`src/rtl/s_conditioner_pkg.sv`:
```
// Shared types and defaults for the s_conditioner input conditioner.
package s_conditioner_pkg;

   typedef enum logic [1:0] {
      STABLE_LOW  = 2'b00,
      SETTLE_HIGH = 2'b01,
      STABLE_HIGH = 2'b11,
      SETTLE_LOW  = 2'b10
   } state_t;

   localparam int SYNC_STAGES_DEF     = 2;
   localparam int DEBOUNCE_CYCLES_DEF = 4;

endpackage

```
`src/rtl/s_conditioner_sync_chain.sv`:
```
// Multi-flop synchroniser for one asynchronous level; latency STAGES edges.
// No backpressure: samples d every clk edge, q is the last stage.
module sync_chain #(
   parameter int STAGES = 2
) (
   input  logic clk,
   input  logic rst,
   input  logic d,
   output logic q
);

   logic [STAGES-1:0] r_q;

   always_ff @(posedge clk or posedge rst) begin
      if (rst) begin
         r_q <= '0;
      end else begin
         r_q <= {r_q[STAGES-2:0], d};
      end
   end

   assign q = r_q[STAGES-1];

endmodule

```
`src/rtl/s_conditioner.sv`:
```
// Synchronise + debounce a raw switch level into a clean s with rise/fall strobes.
// Latency SYNC_STAGES+DEBOUNCE_CYCLES edges; no backpressure, free-running.
module s_conditioner
   import s_conditioner_pkg::*;
#(
   parameter int SYNC_STAGES     = SYNC_STAGES_DEF,
   parameter int DEBOUNCE_CYCLES = DEBOUNCE_CYCLES_DEF
) (
   input  logic clk,
   input  logic rst,
   input  logic raw,
   output logic s,
   output logic rise,
   output logic fall,
   output logic settling
);

   localparam int               CNT_W    = $clog2(DEBOUNCE_CYCLES + 1);
   localparam logic [CNT_W-1:0] CNT_LAST = CNT_W'(DEBOUNCE_CYCLES - 1);
   localparam logic [CNT_W-1:0] CNT_ONE  = CNT_W'(1);

   logic             w_synced;
   state_t           r_state;
   state_t           w_state_nxt;
   logic [CNT_W-1:0] r_cnt;
   logic [CNT_W-1:0] w_cnt_nxt;
   logic             r_s;
   logic             w_s_nxt;
   logic             r_rise;
   logic             w_rise_nxt;
   logic             r_fall;
   logic             w_fall_nxt;
   logic             r_settling;
   logic             w_settling_nxt;

   sync_chain #(
      .STAGES (SYNC_STAGES)
   ) u_sync (
      .clk (clk),
      .rst (rst),
      .d   (raw),
      .q   (w_synced)
   );

   // A return to the old level is tested before the threshold, so it wins a tie.
   always_comb begin
      w_state_nxt = r_state;
      w_cnt_nxt   = r_cnt;
      w_s_nxt     = r_s;
      w_rise_nxt  = 1'b0;
      w_fall_nxt  = 1'b0;
      case (r_state)
         STABLE_LOW: begin
            if (w_synced) begin
               w_state_nxt = SETTLE_HIGH;
               w_cnt_nxt   = CNT_ONE;
            end else begin
               w_cnt_nxt   = '0;
            end
         end
         SETTLE_HIGH: begin
            if (!w_synced) begin
               w_state_nxt = STABLE_LOW;
               w_cnt_nxt   = '0;
            end else if (r_cnt == CNT_LAST) begin
               w_state_nxt = STABLE_HIGH;
               w_cnt_nxt   = '0;
               w_s_nxt     = 1'b1;
               w_rise_nxt  = 1'b1;
            end else begin
               w_cnt_nxt   = r_cnt + CNT_ONE;
            end
         end
         STABLE_HIGH: begin
            if (!w_synced) begin
               w_state_nxt = SETTLE_LOW;
               w_cnt_nxt   = CNT_ONE;
            end else begin
               w_cnt_nxt   = '0;
            end
         end
         SETTLE_LOW: begin
            if (w_synced) begin
               w_state_nxt = STABLE_HIGH;
               w_cnt_nxt   = '0;
            end else if (r_cnt == CNT_LAST) begin
               w_state_nxt = STABLE_LOW;
               w_cnt_nxt   = '0;
               w_s_nxt     = 1'b0;
               w_fall_nxt  = 1'b1;
            end else begin
               w_cnt_nxt   = r_cnt + CNT_ONE;
            end
         end
         default: begin
            w_state_nxt = STABLE_LOW;
            w_cnt_nxt   = '0;
            w_s_nxt     = 1'b0;
         end
      endcase
   end

   assign w_settling_nxt = (w_state_nxt == SETTLE_HIGH) || (w_state_nxt == SETTLE_LOW);

   always_ff @(posedge clk or posedge rst) begin
      if (rst) begin
         r_state    <= STABLE_LOW;
         r_cnt      <= '0;
         r_s        <= 1'b0;
         r_rise     <= 1'b0;
         r_fall     <= 1'b0;
         r_settling <= 1'b0;
      end else begin
         r_state    <= w_state_nxt;
         r_cnt      <= w_cnt_nxt;
         r_s        <= w_s_nxt;
         r_rise     <= w_rise_nxt;
         r_fall     <= w_fall_nxt;
         r_settling <= w_settling_nxt;
      end
   end

   assign s        = r_s;
   assign rise     = r_rise;
   assign fall     = r_fall;
   assign settling = r_settling;

endmodule

```
`config.mk`:
```
export PLATFORM = asap7
export DESIGN_NAME = s_conditioner
export DESIGN_NICKNAME = d
export VERILOG_FILES = /design/src/rtl/s_conditioner_pkg.sv /design/src/rtl/s_conditioner_sync_chain.sv /design/src/rtl/s_conditioner.sv
export SDC_FILE = /design/constraint.sdc
export NUM_CORES = 1
export LEC_CHECK = 0
export ABC_CLOCK_PERIOD_IN_PS = 175
export BUFFER_PORTS_ARGS = -buffer_cell BUFx2_ASAP7_75t_R
export CAP_MARGIN = 15
export CORE_MARGIN = 2
export CORE_UTILIZATION = 30
export CORNER = BC
export CTS_BUF_LIST = BUFx8_ASAP7_75t_R
export DETAILED_ROUTE_END_ITERATION = 6
export GPL_TIMING_DRIVEN = 0
export PLACE_DENSITY = 0.6
export SYNTH_ARGS = -nofsm -noshare
export SYNTH_HDL_FRONTEND = slang
export SYNTH_SLANG_ARGS = --single-unit
```
`constraint.sdc`:
```
# times in ps, capacitances in fF
create_clock -name clk -period 175 [get_ports clk]
set_clock_uncertainty 15 [all_clocks]
set_input_delay 8.75 -clock clk [delete_from_list [all_inputs] [get_ports clk]]
set_output_delay 8.75 -clock clk [all_outputs]
set_load 0.5 [all_outputs]
```
# Word level (Yosys, flattened, before mapping)
# Cells that the tools add are included.
[totals] ff_bits=11 in_bits=3 out_inout_bits=4
[op_classes] addsub=1 eq_ne=10 muxes=23 n_reduce_logical=4
[ops] op="2-bit two-way mux" count=6
[ops] op="3-bit one-hot mux with 4 select lines" count=1
[ops] op="1-bit two-way mux" count=11
[ops] op="3-bit two-way mux" count=3
[ops] op="2-bit one-hot mux with 4 select lines" count=1
[ops] op="2-bit == test, second input constant" count=3
[ops] op="2-bit != test, second input constant" count=3
[ops] op="5-bit AND reduction" count=1
[ops] op="2-bit by 1-bit == test with 1-bit output, second input constant" count=2
[ops] op="3-bit by 1-bit adder with 3-bit output, second input constant" count=1
[ops] op="3-bit by 2-bit == test with 1-bit output, second input constant" count=1
[ops] op="2-bit logical NOT" count=1
[ops] op="2-bit by 1-bit != test with 1-bit output, second input constant" count=1
[ops] op="1-bit one-hot mux with 2 select lines" count=1
[ops] op="2-bit nonzero test" count=1
[ops] op="1-bit logical OR" count=1

# Longest topological paths before layout
# Gate-level depths: netlist (run 1).
[logic_depth] ltp_word=6 depth_mapped=4 mapped_depth_nobuf=3

# Modules after synthesis
# Synthesis (run 1) repeated with hierarchy kept, for this count alone.
[unflattened] hier_cells=48 area_unflattened_um2=7.538
[by_module_without_submodules] module="s_conditioner" n_inst=1 cells_each=42 area_per_inst_um2=6.517 seq_area_each_um2=3.412
[by_module_without_submodules] module="sync_chain" n_inst=1 cells_each=6 area_per_inst_um2=1.021 seq_area_each_um2=0.758

# Worst setup path before layout (run 1)
# OpenSTA, ideal clock, no wires.
[synth_path] path_type="register -> register" start="reg r_state[0]" end="reg r_rise (netlist: rise)" setup_ps=14.8 t_arrival_ps=106.4 path_slack_ps=38.9 path_stages_with_launch=5 n_path_buf=1 period_less_slack_ps=136.1 path_cell_list="DFFASRHQNx1 -> BUFx3 -> INVx1 -> AND3x1 -> AND3x2"
[synth_via] elab_chain_cells=2
[synth_rtl] item="start, declared" line_no="s_conditioner.sv:23" source="state_t r_state;"
[synth_rtl] item="start signal, assigned" line_no="s_conditioner.sv:114" source="r_state <= w_state_nxt;"
[synth_rtl] item="2-bit by 1-bit == test with 1-bit output" line_no="s_conditioner.sv:52" source="case (r_state)"
[synth_rtl] item="1-bit two-way mux" line_no="s_conditioner.sv:52"
[synth_rtl] item="via w_rise_nxt" line_no="s_conditioner.sv:30" source="logic w_rise_nxt;"
[synth_rtl] item="end signal, assigned" line_no="s_conditioner.sv:117" source="r_rise <= w_rise_nxt;"
[synth_rtl] item="end, declared" line_no="s_conditioner.sv:29" source="logic r_rise;"
# The timed path passes the listed nets, and every way through them passes these cells.
# A chain may end at the register's enable or synchronous reset.

# Worst setup path in the final report (run 1)
[layout_path] start="reg r_state[1]" end="reg r_cnt[2]"
[layout_via] elab_chain_cells=2 elab_cells_between_ends=5 classes_between="3 x eq/ne; 1 x mux; 1 x reduce/logical"
[layout_rtl] item="2-bit == test, or another cell as far along" line_no="s_conditioner.sv:52"
[layout_rtl] item="3-bit one-hot mux with 4 select lines *" line_no="s_conditioner.sv:52"
[layout_rtl] item="via w_cnt_nxt[2]" line_no="s_conditioner.sv:26" source="logic [CNT_W-1:0] w_cnt_nxt;"
[layout_rtl] item="end signal, assigned" line_no="s_conditioner.sv:115" source="r_cnt <= w_cnt_nxt;"
[layout_rtl] item="end, declared" line_no="s_conditioner.sv:25" source="logic [CNT_W-1:0] r_cnt;"
# The timed path passes the listed nets; every way through them passes the cells marked *.

==> impl_metrics.csv, run 1 <==
group,metric,value,unit
detailed_routing,vias,462,
clocking,clockRootBuffer,"BUFx8",
synthesis,synthCells,47,
synthesis,synth.distinct_cells,22,
synthesis,syn_area_per_cell,0.167,um2
cells_and_area,synthToLayoutAreaGrowth,40.1,%
floorplan,dieArea,83.1,um2
floorplan,core_area,24.4,um2
cells_and_area,fin_cells,112,
detailed_routing,first_iter_violations,9,
detailed_routing,remaining_drc_errors,0,
critical_path,critPathKind,"flip-flop to flip-flop",
floorplan,die_x,9.12,um
detailed_routing,routed_via_density,4.13,
detailed_routing,wl_m4,10,um
clocking,cts_sinks,11,
detailed_routing,topRoutingLayerUsed,"M5",
clocking,ctsLongestPathBuffers,2,
timing,rsz0062_at_grt,"false",
pwr,p_leak,4.61,nW
timing,finalCritPeriodShare,80.9,%
clocking,clk_pin_slew,8,ps
detailed_routing,wl_m2,43,um
synthesis,synth_seq_cells,11,
detailed_routing,drt_pass1_iterations,2,
detailed_routing,wl_m3,50,um
cells_and_area,fill_cells,132,
critical_path,crit_required,179,ps
cells_and_area,num_antenna_cells,0,
grt,grt_pass1_vias,465,
clocking,cts_tree,"built",
timing,slew_headroom,87.3,%
cells_and_area,fin_nets,80,
pwr,vdd_drop_max,6480,uV
timing,final-max-slew-violation-count,0,
place,port_buffers,6,
timing,setup_viol,0,
floorplan,pin_count,7,
critical_path,crit_path_start,"r_state[1]$_DFF_PP0_",
timing,report.final.hold_viol_count,0,
detailed_routing,ant_nets,0,
floorplan,fp-row-count,18,
pwr,powerDensity,19100,nW/um2
clocking,htreeDepth,1,
grt,globalRoute.totalOverflow,0,
grt,grt_use_total,1.95,%
place,dp_cells,99,
critical_path,crit_fanout,5,
detailed_routing,wl_per_cell,0.955,um
outcome,outcome,"finished, final reports clean",
critical_path,r2r_start,"r_state[1]$_DFF_PP0_",
critical_path,critPathLaunchType,"flip-flop",
detailed_routing,wirelength,107,um
synthesis,yosysSeqAreaShare,53.1,%
timing,finalSetupTns,0,ps
grt,grt_pass1_wl,195,um
synthesis,netlist_area,7.86,um2
grt,grt_max_degree,11,
floorplan,die_height,9.12,um
timing,max_freq,7070,MHz
min_path,min_path_type,"primary input to asynchronous set/reset pin",
timing,worst_pin_slew,40.8,ps
synthesis,ys_warn_count,1,
critical_path,rr_worst_depth,3,
place,gp_congestion,0.492,
clocking,numCtsBuffers,3,
critical_path,end_kind,"flip-flop",
run,cap_violations,0,
place,dp_hpwl,85.1,um
critical_path,arrival,145,ps
cells_and_area,drive_gt1_share,43.4,%
clocking,clk_latency,32,ps
timing,period_minus_slack,142,ps
floorplan,initial_core_util,32.2,%
## power by group
| part | internal (mW) | total, mW | switching [mW] |
|---|---|---|---|
| clock network | 0.0786 | 0.111 | 0.0327 |
| logic | 0.0139 | 0.0280 | 0.0141 |
| registers | 0.0675 | 0.0704 | 0.00297 |
| total | 0.160 | 0.210 | 0.0498 |
## synthesized netlist by cell type
master / n / area (um2)
OA31x2: 1 / 0.219
BUFx6f: 1 / 0.146
AOI22x1: 1 / 0.146
DFFASRHQNx1: 11 / 4.17
AND3x2: 1 / 0.102
AND4x2: 1 / 0.117
BUFx3: 1 / 0.0875
XNOR2x2: 1 / 0.160
INVx4: 1 / 0.0875
OA21x2: 3 / 0.306
TIEHIx1: 1 / 0.0437
NOR2x1: 1 / 0.0875
NAND2x1: 3 / 0.262
XOR2x2: 1 / 0.160
NOR2x2: 1 / 0.146
AND5x2: 1 / 0.292
INVx2: 1 / 0.0583
BUFx2: 1 / 0.0729
AND3x1: 4 / 0.350
INVx1: 8 / 0.350
AOI211x1: 2 / 0.350
OAI22x1: 1 / 0.146
## metrics by stage
| step | setup slack (ps) | hold slack (ps) | power (mW) | cell area (um2) | utilization, % |
|---|---|---|---|---|---|
| after floorplan | 38.9 | -16.2 | 0.0918 | 8.30 | - |
| after global placement | 35.5 | -4.95 | 0.0950 | 9.78 | 40.1 |
| after detailed placement | 34.9 | -4.85 | 0.0953 | 9.78 | 40.1 |
| after CTS | 33.8 | 7.75 | 0.212 | 11.0 | 45.1 |
| after global routing | 29.9 | 8.10 | 0.217 | 11.0 | 45.1 |
| final | 33.5 | 7.61 | 0.210 | 11.0 | 45.1 |
## sequential cells by signal, summed over array words and instances (netlist names)
| name | cells |
|---|---|
| fall | 1 |
| settling | 1 |
| r_cnt | 3 |
| rise | 1 |
| s | 1 |
| u_sync.r_q | 2 |
| r_state | 2 |
## path summary, 6_finish.rpt
kind	slack, ps	endpoint
max	33	r_cnt[2]$_DFF_PP0_
min	8	r_state[1]$_DFF_PP0_
max reg2reg	33	r_cnt[2]$_DFF_PP0_
min reg2reg	17	u_sync.r_q[1]$_DFF_PP0_
max in group asynchronous	102	r_state[0]$_DFF_PP0_
min in group clk	9	u_sync.r_q[0]$_DFF_PP0_
## area by class of cell
cell class | count | area (um2) | share of cell area, %
tap | 36 | 1.05 | 9.54
tie | 11 | 0.481 | 4.37
inverter | 10 | 0.496 | 4.50
buffer | 3 | 0.306 | 2.78
multi-input combinational | 22 | 2.84 | 25.8
timing repair buffer | 15 | 1.09 | 9.93
clock inverter | 1 | 0.0437 | 0.397
sequential | 11 | 4.17 | 37.9
clock buffer | 3 | 0.525 | 4.77
## cells in the final DEF (no fill, tap or decap), drive strengths merged
master	count
XNOR2	1
BUF	21
AOI211	2
TIEHI	11
NOR2	2
XOR2	1
AOI22	1
AND4	1
DFFASRHQN	11
AND3	5
OAI22	1
INV	11
NAND2	3
OA21	3
OA31	1
AND5	1
## logic make-up after synthesis
kind of cell,synth area share [%]
compound gates,14.8
buf+inv,10.2
xor+xnor,4.08
other cells,0.557
simple gates,17.3
flops,53.1
## metal layers
metal / up-vias / GRT usage, %
M2: 243 / 3.35
M7: - / 0
M4: 5 / 1.67
M1: 196 / -
M3: 18 / 3.72
M6: 0 / 0
M5: 0 / 0.872
## timing repair
action / CTS / global route
resized for setup: 0 / 0
endpoints found under the hold margin: 12 / 0
hold buffers: 9 / 0
setup buffers: 0 / 0
## worst max-delay path, stage by stage (launching register included)
cell         delay, ps
DFFASRHQNx1         55
INVx2               18
AND3x1              23
OA21x2              18
Note: power is estimated with default switching activity, not from simulation.
==> run 2: changes to the inputs <==
--- a/config.mk
+++ b/config.mk
@@ -5,7 +5,7 @@
 export SDC_FILE = /design/constraint.sdc
 export NUM_CORES = 1
 export LEC_CHECK = 0
-export ABC_CLOCK_PERIOD_IN_PS = 175
+export ABC_CLOCK_PERIOD_IN_PS = 140
 export BUFFER_PORTS_ARGS = -buffer_cell BUFx2_ASAP7_75t_R
 export CAP_MARGIN = 15
 export CORE_MARGIN = 2
==> constraint.sdc (replaced) <==
# times in ps, capacitances in fF
create_clock -name clk -period 140 [get_ports clk]
set_clock_uncertainty 15 [all_clocks]
set_input_delay 7 -clock clk [delete_from_list [all_inputs] [get_ports clk]]
set_output_delay 7 -clock clk [all_outputs]
set_load 0.5 [all_outputs]
==> run 2 against run 1 <==
Net effect: first-iteration DRC count did not move; maximum frequency rose by 4.0%; die area did not move; global-route usage barely moved; routed wire length rose by 4.7%; cell count rose by 3.6%; worst setup slack got worse by 30 ps; critical path depth did not move; count of clock-buffer cells in the layout did not move; hold slack got worse by 6.7 ps; largest power group unchanged.
==> impl_metrics.csv, run 2 (synthesized netlist as in run 1, its figures left out) <==
group,metric,value,unit
outcome,outcome,"finished, final reports clean",
pwr,p_sw_share,23.7,%
cells_and_area,synthToLayoutAreaGrowth,45.6,%
timing,worst_pin_slew,34.5,ps
timing,finalCritPeriodShare,97.2,%
floorplan,pin_count,7,
critical_path,crit_fanout,7,
place,preCtsSetupSlack,-0.102,ps
critical_path,crit_family,"flip-flops",
timing,fin_ws,3.92,ps
grt,grt_pass1_vias,485,
critical_path,slowest_delay,49,ps
timing,setup_viol,0,
clocking,ctsLongestPathBuffers,2,
clocking,cts_tree,"built",
cells_and_area,drive_gt1_share,46.3,%
critical_path,rrSetupSlack,4,ps
critical_path,worstPathCellList,"NOR2x2 -> AND5x2 -> AOI211x1",
min_path,min_path_type,"primary input to asynchronous set/reset pin",
clocking,numCtsBuffers,3,
pwr,vdd_drop_max,8350,uV
critical_path,arrival,139,ps
timing,finalSetupTns,0,ps
pwr,p_sw,0.0633,mW
pwr,p_seq_share,32.8,%
cells_and_area,regMostFlops,"r_cnt",
run,cap_violations,0,
clocking,clk_pin_slew,8,ps
detailed_routing,wl_per_cell,0.966,um
critical_path,crit_cells,3,
pwr,total_power,0.267,mW
detailed_routing,first_iter_violations,9,
pwr,comb_power_share,14.9,%
critical_path,r2r_end,"s$_DFFE_PP0P_",
clocking,clockRootBuffer,"BUFx8",
timing,rsz0062_at_grt,"false",
floorplan,dieArea,83.1,um2
floorplan,initial_core_util,32.2,%
clocking,clk_latency,32,ps
grt,grt_max_degree,12,
timing,slew_headroom,89.2,%
grt,globalRoute.totalOverflow,0,
critical_path,crit_path_start,"r_cnt[1]$_DFF_PP0_",
floorplan,fp-row-count,18,
grt,grt_pass1_wl,196,um
critical_path,critPathLaunchType,"flip-flop",
critical_path,crit_required,143,ps
timing,max_freq,7350,MHz
detailed_routing,vias,486,
timing,holdWs,0.959,ps
place,gp_congestion,0.492,
clocking,htreeDepth,1,
critical_path,endpoint,"s$_DFFE_PP0P_",
detailed_routing,ant_nets,0,
pwr,powerDensity,23300,nW/um2
cells_and_area,reg_top3,"r_cnt x3, r_state x2, u_sync.r_q x2",
detailed_routing,routed_via_density,4.19,
cells_and_area,num_antenna_cells,0,
place,dp_hpwl,85.1,um
timing,period_minus_slack,136,ps
floorplan,die_height,9.12,um
pwr,p_int,0.203,mW
grt,grt_use_total,1.95,%
clocking,cts_sinks,11,
critical_path,slowest_stage,"DFFASRHQNx1",
timing,final-max-slew-violation-count,0,
timing,report.final.hold_viol_count,0,
floorplan,core_area,24.4,um2
detailed_routing,remaining_drc_errors,0,
cells_and_area,design_area,11.4,um2
critical_path,critPathKind,"flip-flop to flip-flop",
cells_and_area,largest_reg_flops,3,
pwr,clockPowerShare,52.3,%
critical_path,rr_worst_depth,3,
cells_and_area,fin_nets,84,
pwr,p_leak,5.17,nW
detailed_routing,wirelength,112,um
critical_path,r2r_start,"r_cnt[1]$_DFF_PP0_",
detailed_routing,drt_pass1_iterations,2,
critical_path,end_kind,"flip-flop",
place,port_buffers,6,
cells_and_area,most-common-layout-cells,"14 x BUFx2, 11 x DFFASRHQNx1, 11 x TIEHIx1",
critical_path,crit_buf_inv,0,
place,place_area,9.78,um2
cells_and_area,final_common_cell,"BUFx2",
floorplan,die_x,9.12,um
## run 2: cell types whose count changed in the layout (fill, tap and decap cells not counted)
cell	before	now
BUFx2	16	14
BUFx3	1	6
BUFx6f	1	2
## run 2: power by group through the flow
stage / clock (mW) / sequential, mW / combinational [mW]
6_report: 0.139 / 0.0875 / 0.0397
5_1_grt: 0.146 / 0.0877 / 0.0415
4_1_cts: 0.141 / 0.0876 / 0.0381
3_5_place_dp: 0 / 0.0894 / 0.0297
3_3_place_gp: 0 / 0.0893 / 0.0294
2_1_floorplan: 0 / 0.0892 / 0.0256
## run 2: how the worst min path moves through the flow
| stage | start | end | cells past startpoint |
|---|---|---|---|
| CTS | rst | rise$_DFF_PP0_ | 5 |
| floorplan | raw | u_sync.r_q[0]$_DFF_PP0_ | 0 |
| detailed placement | raw | u_sync.r_q[0]$_DFF_PP0_ | 1 |
| global placement | raw | u_sync.r_q[0]$_DFF_PP0_ | 1 |
| finish | rst | s$_DFFE_PP0P_ | 5 |
| global route | rst | settling$_DFF_PP0_ | 5 |
## run 2: stage by stage
step / cells / utilization (%)
after floorplan: 57 / -
after global placement: 99 / 40.1
after detailed placement: 99 / 40.1
after CTS: 114 / 46.2
after global routing: 116 / 46.9
final: 116 / 46.9
## run 2: layer usage
| metal | track usage (%) | wire length [um] | share of wire, % | vias up |
|---|---|---|---|---|
| M4 | 1.67 | 9 | 8.0 | 5 |
| M5 | 0.872 | 4 | 3.6 | 0 |
| M2 | 3.13 | 43 | 38 | 261 |
| M3 | 3.95 | 55 | 49 | 16 |
| M1 | - | - | - | 204 |
| M6 | 0 | 0 | 0 | 0 |
| M7 | 0 | 0 | 0 | - |
## run 2: tightest hold or removal path, delay by kind of cell
family / cells / cell delay [ps]
buffers and inverters: 5 / 62
## run 2: cell type report
cell class | instances | area [um2]
inverters | 10 | 0.496
repair buffers | 19 | 1.53
clock buffers | 3 | 0.525
clock inverters | 1 | 0.0437
tie cells | 11 | 0.481
well taps | 36 | 1.05
plain buffers | 3 | 0.306
multi-input cells | 22 | 2.84
flip-flops and latches | 11 | 4.17
fillers | 126 | 13.0
## run 2: timing repair
| action | 4_1_cts | 5_1_grt |
|---|---|---|
| hold buffers | 7 | 0 |
| setup buffers | 4 | 2 |
| endpoints found under the hold margin | 12 | 0 |
| gates resized for setup | 0 | 0 |
| setup endpoints to repair | 4 | 1 |
